### config.mk
export PLATFORM = ihp-sg13g2
export DESIGN_NAME = alu_result_stage
export DESIGN_NICKNAME = d
export VERILOG_FILES = /design/src/rtl/alu_pkg.sv /design/src/rtl/alu_flag_gen.sv /design/src/rtl/alu_result_stage.sv
export SDC_FILE = /design/constraint.sdc
export NUM_CORES = 1
export LEC_CHECK = 0
export ABC_CLOCK_PERIOD_IN_PS = 2500
export BUFFER_PORTS_ARGS = -buffer_cell sg13g2_buf_2
export CAP_MARGIN = 5
export CORE_AREA = 20 20 88 91
export CTS_CLUSTER_SIZE = 6
export DETAILED_ROUTE_END_ITERATION = 7
export DIE_AREA = 0 0 108 111
export PLACE_DENSITY = 0.81
export SYNTH_ARGS = -nofsm -noshare
export SYNTH_HDL_FRONTEND = slang
export SYNTH_SLANG_ARGS = --single-unit
### constraint.sdc
create_clock -name clk -period 2.5 [get_ports clk]
set_input_delay 0.25 -clock clk [delete_from_list [all_inputs] [get_ports clk]]
set_output_delay 0.25 -clock clk [all_outputs]
set_load 0.02 [all_outputs]
### src/rtl/alu_pkg.sv
// Shared definitions for the ALU result stage: skid-buffer state encoding
// and the layout of the {N,Z,C,V} flags nibble.
package alu_pkg;

  localparam int FLAG_W = 4;
  localparam int FLAG_N = 3;
  localparam int FLAG_Z = 2;
  localparam int FLAG_C = 1;
  localparam int FLAG_V = 0;

  // EMPTY: no entry held; ONE: main holds the head; FULL: main and skid both hold.
  typedef enum logic [1:0] {
    ST_EMPTY = 2'd0,
    ST_ONE   = 2'd1,
    ST_FULL  = 2'd2
  } stage_state_t;

endpackage

### src/rtl/alu_flag_gen.sv
// Combinational flag generator: N and Z derived from the result value,
// C and V passed straight through from the upstream operation.
module alu_flag_gen
  import alu_pkg::*;
#(
  parameter int BUS_WIDTH = 8
) (
  input  logic [BUS_WIDTH-1:0] result,
  input  logic                 carry,
  input  logic                 overflow,
  output logic [FLAG_W-1:0]    flags
);

  // Assemble {N,Z,C,V} from the result and upstream status bits.
  always_comb begin
    flags         = {FLAG_W{1'b0}};
    flags[FLAG_N] = result[BUS_WIDTH-1];
    flags[FLAG_Z] = (result == {BUS_WIDTH{1'b0}});
    flags[FLAG_C] = carry;
    flags[FLAG_V] = overflow;
  end

endmodule

### src/rtl/alu_result_stage.sv
// Registered ALU output stage: two-entry skid buffer (main + skid) with
// valid/ready on both sides, capture-time flag generation and the
// architectural flags register updated when a flag-writing result is consumed.
module alu_result_stage
  import alu_pkg::*;
#(
  parameter int BUS_WIDTH = 8
) (
  input  logic                 clk,
  input  logic                 rst_n,
  input  logic                 in_valid,
  output logic                 in_ready,
  input  logic [BUS_WIDTH-1:0] in_result,
  input  logic                 in_carry,
  input  logic                 in_overflow,
  input  logic                 in_flags_we,
  output logic                 out_valid,
  input  logic                 out_ready,
  output logic [BUS_WIDTH-1:0] out_result,
  output logic [FLAG_W-1:0]    out_flags,
  output logic [FLAG_W-1:0]    flags_q
);

  stage_state_t         state;
  stage_state_t         next_state;

  logic [BUS_WIDTH-1:0] main_result;
  logic [FLAG_W-1:0]    main_flags;
  logic                 main_we;
  logic [BUS_WIDTH-1:0] skid_result;
  logic [FLAG_W-1:0]    skid_flags;
  logic                 skid_we;

  logic [FLAG_W-1:0]    in_flags;
  logic                 in_fire;
  logic                 out_fire;
  logic                 load_main_in;
  logic                 load_main_skid;
  logic                 load_skid;

  alu_flag_gen #(
    .BUS_WIDTH (BUS_WIDTH)
  ) u_flag_gen (
    .result   (in_result),
    .carry    (in_carry),
    .overflow (in_overflow),
    .flags    (in_flags)
  );

  // Handshake decode: both ready and valid come only from the state register,
  // so out_ready never reaches in_ready combinationally.
  assign in_ready   = (state != ST_FULL);
  assign out_valid  = (state != ST_EMPTY);
  assign in_fire    = in_valid & in_ready;
  assign out_fire   = out_valid & out_ready;
  assign out_result = main_result;
  assign out_flags  = main_flags;

  // Next-state and entry-load selection for the skid buffer.
  always_comb begin
    next_state     = state;
    load_main_in   = 1'b0;
    load_main_skid = 1'b0;
    load_skid      = 1'b0;
    case (state)
      ST_EMPTY: begin
        if (in_fire) begin
          load_main_in = 1'b1;
          next_state   = ST_ONE;
        end else begin
          next_state   = ST_EMPTY;
        end
      end
      ST_ONE: begin
        if (in_fire && out_fire) begin
          load_main_in = 1'b1;
          next_state   = ST_ONE;
        end else if (in_fire) begin
          load_skid    = 1'b1;
          next_state   = ST_FULL;
        end else if (out_fire) begin
          next_state   = ST_EMPTY;
        end else begin
          next_state   = ST_ONE;
        end
      end
      ST_FULL: begin
        if (out_fire) begin
          load_main_skid = 1'b1;
          next_state     = ST_ONE;
        end else begin
          next_state     = ST_FULL;
        end
      end
      default: begin
        next_state = ST_EMPTY;
      end
    endcase
  end

  // State register.
  always_ff @(posedge clk or negedge rst_n) begin
    if (!rst_n) begin
      state <= ST_EMPTY;
    end else begin
      state <= next_state;
    end
  end

  // Main entry: loaded from the input or promoted from the skid entry.
  always_ff @(posedge clk or negedge rst_n) begin
    if (!rst_n) begin
      main_result <= {BUS_WIDTH{1'b0}};
      main_flags  <= {FLAG_W{1'b0}};
      main_we     <= 1'b0;
    end else if (load_main_in) begin
      main_result <= in_result;
      main_flags  <= in_flags;
      main_we     <= in_flags_we;
    end else if (load_main_skid) begin
      main_result <= skid_result;
      main_flags  <= skid_flags;
      main_we     <= skid_we;
    end
  end

  // Skid entry: catches the input while the head is stalled.
  always_ff @(posedge clk or negedge rst_n) begin
    if (!rst_n) begin
      skid_result <= {BUS_WIDTH{1'b0}};
      skid_flags  <= {FLAG_W{1'b0}};
      skid_we     <= 1'b0;
    end else if (load_skid) begin
      skid_result <= in_result;
      skid_flags  <= in_flags;
      skid_we     <= in_flags_we;
    end
  end

  // Architectural flags: updated only when a flag-writing head is consumed.
  always_ff @(posedge clk or negedge rst_n) begin
    if (!rst_n) begin
      flags_q <= {FLAG_W{1'b0}};
    end else if (out_fire && main_we) begin
      flags_q <= main_flags;
    end
  end

endmodule

==> results of run 1 <==
## tightest hold or removal path, stage by stage
cell      delay (ns)
buf_2           0.06
inv_1           0.03
a221oi_1        0.06
## state kept, by name, indices dropped and copies added (netlist names)
| register | cells |
|---|---|
| skid_we | 1 |
| skid_result | 8 |
| out_flags | 3 |
| main_we | 1 |
| state | 2 |
| out_result | 8 |
| skid_flags | 3 |
| flags_q | 4 |
## logic make-up after synthesis
| kind of cell | count (synthesis) | share of synthesized area |
|---|---|---|
| and+or+nand+nor | 25 | 0.0968 |
| AOI/OAI and AO/OA | 12 | 0.0672 |
| muxes | 20 | 0.150 |
| xor gates and xnor gates | 1 | 0.00591 |
| DFF | 30 | 0.598 |
| buffers and inverters | 28 | 0.0820 |
## final timing paths
check | to | cells after the start
max | skid_result[3]$_DFFE_PN0P_ | 4
min | out_flags[1]$_DFFE_PN0P_ | 3
max reg2reg | skid_result[3]$_DFFE_PN0P_ | 4
min reg2reg | out_result[6]$_DFFE_PN0P_ | 2
max in group asynchronous | skid_flags[2]$_DFFE_PN0P_ | 4
min in group asynchronous | out_result[5]$_DFFE_PN0P_ | 1
## layer usage
metal   share of wire  vias up  GRT usage  wire (microns)
Metal2           0.53      445      0.150            2370
Metal4          0.023        0          0             101
Metal5              0        -          0               0
Metal3           0.44       16     0.0823            1970
Metal1              -      496          -               -
## placed cells by master (no fill, tap or decap), drive strengths merged, types with 2 or more instances in the layout
cell type and n:
dfrbpq 30, nor4 2, nand2b 2, nor2b 3, inv 23, or2 2, a221oi 10, nor2 13
buf 49, mux2 20
## synthesized netlist by cell type, drive strengths merged
cell type	n
a221oi	10
a22oi	1
and2	1
and3	1
buf	7
dfrbpq	30
inv	21
mux2	20
nand2b	2
nand3b	1
nor2	13
nor2b	3
nor4	2
o21ai	1
or2	2
xnor2	1
## power by group through the flow
stage,Combinational [mW],Sequential (mW),Clock (mW)
global placement,0.316,0.952,0
finish,0.316,0.949,0.182
detailed placement,0.324,0.956,0
CTS,0.324,0.950,0.182
floorplan,0.171,0.985,0
global route,0.346,0.961,0.204
## area by class of cell
type / instances / area (sq um)
multi-input cells: 58 / 786
repair buffers: 40 / 348
clock buffers: 9 / 81.6
clock inverters: 2 / 10.9
flip-flops and latches: 30 / 1470
inverters: 21 / 114
fillers: 253 / 1790
## per-stage QoR
step / util / instances / area (sq um) / setup WS (ns)
5_1_grt: 0.610 / 160 / 2810 / 1.31
6_report: 0.610 / 160 / 2810 / 1.38
3_3_place_gp: 0.590 / 149 / 2720 / 1.31
3_5_place_dp: 0.590 / 149 / 2720 / 1.29
4_1_cts: 0.610 / 160 / 2810 / 1.38
2_1_floorplan: - / 116 / 2460 / 1.65
==> qor.txt, run 1 <==
clk_skew -> 0.0107 ns
crit path launch type -> flip-flop
# Post-CTS Setup Buffers -> 0
gp weighted congestion -> 0.530
reg2reg setup slack -> 1.38 ns
global-route wire length before repair -> 6.93 mm
max-slew violations -> 0
final hold violations -> 0
fin crit period -> 1.12 ns
grt total ovfl -> 0
Design Power -> 1.45 mW
Setup Crit Path Kind -> flip-flop to flip-flop
largest net degree at the start of global routing -> 9
Crit path buffers/inverters -> 1
synth top area cells -> dfrbpq_1 60%, mux2_1 13%, a221oi_1 5.9%
Core ar. -> 4600 sq um
routed wire length -> 4.44 mm
Slew headroom -> 0.899
Net Sw Power -> 0.325 mW
share of cells above drive strength 1 -> 0.313
vias in the first global route -> 1031
distinct cell type count after synthesis -> 23
HP Start -> in_carry
combinational power share -> 0.218
worst path required time -> 2.62 ns
Clock transition at path regs -> 0.06 ns
detailed placement HPWL -> 3.46 mm
CTS tree -> done
cell taking the most area after synthesis -> dfrbpq_1
worst slew pin tran -> 0.252 ns
number of diodes -> 0
Initial Util -> 0.533
cell count after synthesis -> 116
# setup viols final -> 0
delay-heaviest family, CP -> simple AND/OR/NAND/NOR gates
P per Cell Area -> 514 nW/um^2
Switching Fraction -> 0.225
Die W -> 108 microns
period utilization -> 0.447
Die Span Y -> 111 microns
Critical R2R Launch -> state[1]$_DFF_PN0_
Clock Path Buffers -> 2
gr usage total -> 0.0556
max-fanout violation count -> 0
Synth Warn # -> 1
synthesized cell area -> 2460 sq um
routed vias/inst -> 5.98
CTS root buf -> buf_2
DRT iter0 DRCs -> 58
DRC -> 0
area share of the leading cell type in the synthesized netlist -> 0.598
TAP cells -> 0
Vias -> 957
Final nets -> 175
later-pin clock latency in the skew report -> 0.24 ns
Hold Buf Count CTS -> 0
Num CTS Buffers -> 9
Power Internal -> 1.12 mW
I/O Pins -> 33
RSZ-0062 raised after global routing -> false
Fmax -> 894 MHz
status -> finished clean
flops & latches, synth -> 30
sequential share of power -> 0.656
Final TNS setup -> 0 ns
Peak VDD IR -> 3590 uV
number of antenna-violating nets in the routed design -> 0
FP Rows -> 18
drt wl/cell -> 27.7 microns
Hold WS -> 0.198 ns
Seq/Total Area, Yosys -> 0.598
min-delay worst type -> primary input to flip-flop
drt first pass iters -> 4
H-tree Lvls -> 3
crit-path cells -> nand2b_2, nor2_2, buf_1, mux2_1
Slowest cell on crit path -> buf_1
Layout area overhead -> 14.4%
clk sinks -> 30
critical path fanouts, max -> 8
Crit path largest cell delay -> 0.26 ns
synthesized area per cell -> 21.2 sq um
crit end category -> flip-flop
Setup crit start -> state[1]$_DFF_PN0_
antenna violations before repair -> 0
Lkg Pwr -> 125 nW
# Max-Cap Violations -> 0
die area -> 12000 sq um
net count after synthesis -> 131
post-cts sizing count -> 0
crit path DAT -> 1.24 ns
clock power share -> 0.126
buffers added on ports -> 32
Note: power is estimated with default switching activity, not from simulation.
==> inputs of run 2 (changes only) <==
--- a/config.mk
+++ b/config.mk
@@ -5,14 +5,14 @@
 export SDC_FILE = /design/constraint.sdc
 export NUM_CORES = 1
 export LEC_CHECK = 0
-export ABC_CLOCK_PERIOD_IN_PS = 2500
+export ABC_CLOCK_PERIOD_IN_PS = 900
 export BUFFER_PORTS_ARGS = -buffer_cell sg13g2_buf_2
 export CAP_MARGIN = 5
-export CORE_AREA = 20 20 88 91
+export CORE_AREA = 20 20 93 96
 export CTS_CLUSTER_SIZE = 6
 export DETAILED_ROUTE_END_ITERATION = 7
-export DIE_AREA = 0 0 108 111
-export PLACE_DENSITY = 0.81
+export DIE_AREA = 0 0 113 116
+export PLACE_DENSITY = 0.75
 export SYNTH_ARGS = -nofsm -noshare
 export SYNTH_HDL_FRONTEND = slang
 export SYNTH_SLANG_ARGS = --single-unit
==> constraint.sdc (replaced) <==
create_clock -name clk -period 0.9 [get_ports clk]
set_input_delay 0.09 -clock clk [delete_from_list [all_inputs] [get_ports clk]]
set_output_delay 0.09 -clock clk [all_outputs]
set_load 0.02 [all_outputs]
==> qor.txt, run 2 (synthesis gave the netlist of run 1 again) <==
status -> finished clean
commonest non-fill, non-tap cell in the layout -> buf_2
FP Rows -> 19
crit path launch type -> flip-flop
gr usage total -> 0.0502
DRC -> 0
Lkg Pwr -> 156 nW
clk sinks -> 30
Die Span Y -> 116 microns
number of diodes -> 0
Cell Count, Final, Fillers Out -> 168
max-fanout violation count -> 0
# setup viols final -> 0
critical path fanouts, max -> 6
Hold Path Sink -> out_flags[0]$_DFFE_PN0P_
I/O Pins -> 33
detailed placement HPWL -> 3.48 mm
Final nets -> 183
drt wl/cell -> 26.2 microns
Clock transition at path regs -> 0.04 ns
Die W -> 113 microns
Initial Util -> 0.472
grt total ovfl -> 0
most frequent cells in the layout -> 35 x buf_2, 28 x dfrbpq_1, 23 x inv_1
routed vias/inst -> 5.85
worst path required time -> 0.99 ns
largest net degree at the start of global routing -> 9
# Max-Cap Violations -> 0
Slew headroom -> 0.916
clk_skew -> 0.00248 ns
Critical R2R Launch -> state[1]$_DFF_PN0_
Vias -> 983
crit path DAT -> 0.95 ns
Clock Path Buffers -> 2
Cells after DPL -> 154
Setup Crit Path Kind -> flip-flop to flip-flop
antenna violations before repair -> 0
CTS tree -> done
number of antenna-violating nets in the routed design -> 0
CTS root buf -> buf_4
routed wire length -> 4.40 mm
H-tree Lvls -> 3
DRT iter0 DRCs -> 43
max-slew violations -> 0
P per Cell Area -> 1430 nW/um^2
vias in the first global route -> 1061
crit end category -> flip-flop
global-route wire length before repair -> 7.03 mm
post-route cell area -> 2980 sq um
HP Start -> in_overflow
TAP cells -> 0
final hold violations -> 0
Core ar. -> 5210 sq um
min-delay worst type -> primary input to flip-flop
Peak VDD IR -> 6650 uV
post-route setup slack -> 0.0410 ns
Layout area overhead -> 21.5%
drt first pass iters -> 4
period utilization -> 0.954
fin crit period -> 0.859 ns
pre-CTS setup slack -> -0.0163 ns
hold path depth -> 3
reg2reg setup slack -> 0.04 ns
share of cells above drive strength 1 -> 0.363
reg2reg end -> skid_flags[1]$_DFFE_PN0P_
worst slew pin tran -> 0.212 ns
RSZ-0062 raised after global routing -> true
Fmax -> 1160 MHz
placed inst area -> 2800 sq um
die area -> 13100 sq um
buffers added on ports -> 32
Num CTS Buffers -> 9
later-pin clock latency in the skew report -> 0.21 ns
gp weighted congestion -> 0.491
cells on worst reg2reg path -> 4
run 2: cell types whose count changed in the layout (fill, tap and decap cells not counted):
cell      delta
nor2b_1      -1
buf_8        +2
buf_4       +12
dfrbpq_2     +2
nor2b_2      +1
buf_2        -6
dfrbpq_1     -2
run 2: what timing repair did:
action                                  4_1_cts  5_1_grt
gates resized for setup                       2        3
pin swaps                                     1        1
hold buffers                                  0        0
endpoints found under the setup margin        8       25
setup buffers                                 1        2
run 2: area by class of cell:
cell class	instances	area [sq um]
Timing Repair Buffer	48	466
Fill cell	286	2220
Sequential cell	30	1470
Clock inverter	2	10.9
Multi-Input combinational cell	58	789
Inverter	21	114
Clock buffer	9	131
run 2: how the worst max path moves through the flow:
stage / slack, ns / startpoint / to
after global routing: -0.005 / state[1]$_DFF_PN0_ / skid_flags[1]$_DFFE_PN0P_
after global placement: 0.03 / state[0]$_DFF_PN0_ / out_result[7]$_DFFE_PN0P_
after CTS: 0.009 / state[1]$_DFF_PN0_ / out_result[6]$_DFFE_PN0P_
final: 0.04 / state[1]$_DFF_PN0_ / skid_flags[1]$_DFFE_PN0P_
after detailed placement: -0.02 / state[1]$_DFF_PN0_ / out_result[5]$_DFFE_PN0P_
after floorplan: 0.05 / state[1]$_DFF_PN0_ / flags_q[3]$_DFFE_PN0P_
run 2: critical path: stages, from the launching register on:
cell	delay (ns)
dfrbpq_2	0.20
nand2b_2	0.13
nor2_2	0.11
buf_2	0.12
mux2_2	0.18
run 2: per-layer routing:
layer,GRT usage,up-vias,routed length [microns]
Metal2,0.114,457,2250
Metal1,-,515,-
Metal5,0,-,0
Metal4,0,0,50
Metal3,0.0886,11,2100
run 2: report_power, final:
| part | total [mW] | internal [mW] | switching [mW] |
|---|---|---|---|
| Combinational | 0.947 | 0.505 | 0.442 |
| Sequential | 2.64 | 2.46 | 0.179 |
| Clock | 0.682 | 0.371 | 0.310 |
run 2: through the flow:
stage | util | hold WS, ns | TNS [ns] | power (mW)
finish | 0.573 | 0.0682 | 0 | 4.27
global route | 0.573 | 0.0544 | -0.00552 | 4.47
CTS | 0.569 | 0.0554 | 0 | 4.30
detailed placement | 0.538 | 0.280 | -0.0163 | 3.60
global placement | 0.538 | 0.278 | 0 | 3.56
floorplan | - | 0.187 | 0 | 3.21
==> inputs of run 3 (changes only) <==
--- a/config.mk
+++ b/config.mk
@@ -9,6 +9,7 @@
 export BUFFER_PORTS_ARGS = -buffer_cell sg13g2_buf_2
 export CAP_MARGIN = 5
 export CORE_AREA = 20 20 93 96
+export CTS_BUF_LIST = sg13g2_buf_16
 export CTS_CLUSTER_SIZE = 6
 export DETAILED_ROUTE_END_ITERATION = 7
 export DIE_AREA = 0 0 113 116
==> qor.txt, run 3 (synthesis gave the netlist of run 1 again) <==
Lkg Pwr -> 150 nW
CTS root buf -> buf_16
final hold violations -> 0
FP Rows -> 19
Vias -> 988
detailed placement HPWL -> 3.48 mm
worst path required time -> 0.94 ns
Core ar. -> 5210 sq um
later-pin clock latency in the skew report -> 0.16 ns
combinational power share -> 0.172
I/O Pins -> 33
drt first pass iters -> 4
crit path launch type -> flip-flop
number of antenna-violating nets in the routed design -> 0
# setup viols final -> 0
vias in the first global route -> 1079
routed wire length -> 4.66 mm
Die W -> 113 microns
Hold WS -> 0.122 ns
DRC -> 0
DRT iter0 DRCs -> 35
TAP cells -> 0
Clock Path Buffers -> 2
min-delay worst type -> primary input to flip-flop
RSZ-0062 raised after global routing -> true
Net Sw Power -> 1.13 mW
Switching Fraction -> 0.204
drt wl/cell -> 27.7 microns
P per Cell Area -> 1710 nW/um^2
post-route cell area -> 3260 sq um
placed inst area -> 2800 sq um
gr usage total -> 0.0527
most frequent cells in the layout -> 35 x buf_2, 28 x dfrbpq_1, 23 x inv_1
worst slew pin tran -> 0.214 ns
Clock transition at path regs -> 0.02 ns
Hold Buf Count CTS -> 0
fillers -> 251
Design Power -> 5.56 mW
share of cells above drive strength 1 -> 0.363
critical path fanouts, max -> 6
Cells after DPL -> 154
antenna violations before repair -> 0
sequential share of power -> 0.477
max-fanout violation count -> 0
clock power share -> 0.351
Cell Count, Final, Fillers Out -> 168
clk_skew -> 0.00408 ns
grt total ovfl -> 0
crit end category -> flip-flop
die area -> 13100 sq um
buffers added on ports -> 32
gp weighted congestion -> 0.491
clk sinks -> 30
Peak VDD IR -> 10500 uV
Layout area overhead -> 32.8%
Die Span Y -> 116 microns
period utilization -> 0.967
# Max-Cap Violations -> 0
Fmax -> 1150 MHz
CTS tree -> done
Final nets -> 183
fin crit period -> 0.870 ns
status -> finished clean
commonest non-fill, non-tap cell in the layout -> buf_2
Num CTS Buffers -> 9
H-tree Lvls -> 3
largest net degree at the start of global routing -> 9
number of diodes -> 0
Initial Util -> 0.472
Setup Crit Path Kind -> flip-flop to flip-flop
Slew headroom -> 0.915
final core occ -> 0.627
max-slew violations -> 0
crit path DAT -> 0.91 ns
Power Internal -> 4.43 mW
global-route wire length before repair -> 7.35 mm
routed vias/inst -> 5.88
run 3: path summary, 6_finish.rpt:
check	startpoint	endpoint	slack [ns]	cells after the start
setup reg to reg	state[1]$_DFF_PN0_	skid_flags[1]$_DFFE_PN0P_	0.03	4
hold / removal	in_overflow	out_flags[0]$_DFFE_PN0P_	0.12	3
max in group asynchronous	rst_n	out_result[7]$_DFFE_PN0P_	0.46	2
setup / recovery	state[1]$_DFF_PN0_	skid_flags[1]$_DFFE_PN0P_	0.03	4
min in group asynchronous	rst_n	skid_flags[1]$_DFFE_PN0P_	0.16	1
hold reg to reg	out_result[5]$_DFFE_PN0P_	out_result[5]$_DFFE_PN0P_	0.30	2
run 3: cell type report:
class	instances	area, sq um	area share
inverters	21	114	0.0350
multi-input cells	58	789	0.242
clock buffers	9	408	0.125
flip-flops and latches	30	1470	0.452
repair buffers	48	466	0.143
clock inverters	2	10.9	0.00334
run 3: stage by stage:
step                worst slack [ns]  setup TNS (ns)
detailed placement           -0.0163         -0.0163
global placement              0.0287               0
CTS                           0.0178               0
global route                -0.00670        -0.00879
finish                        0.0301               0
floorplan                     0.0518               0
run 3: power by group through the flow:
stage / clock, mW / combinational, mW / sequential [mW]
finish: 1.95 / 0.959 / 2.65
global route: 2.01 / 1.04 / 2.70
CTS: 1.97 / 0.968 / 2.66
detailed placement: 0 / 0.942 / 2.66
global placement: 0 / 0.924 / 2.63
floorplan: 0 / 0.475 / 2.74
run 3: critical path, stage by stage (launching register included):
cell and delay [ns]:
dfrbpq_2 0.20, nand2b_2 0.13, nor2_2 0.10, buf_2 0.13
mux2_2 0.19
run 3: layer usage:
metal	vias to the layer above	track usage	routed length, microns
Metal1	518	-	-
Metal2	454	0.126	2430
Metal3	16	0.0875	2150
Metal4	0	0.00107	79
Metal5	-	0	0
run 3: timing repair:
action,CTS,global route
resized for setup,3,2
setup endpoints to repair,7,13
cloned,0,0
setup buffers,1,2
pin swaps,0,2
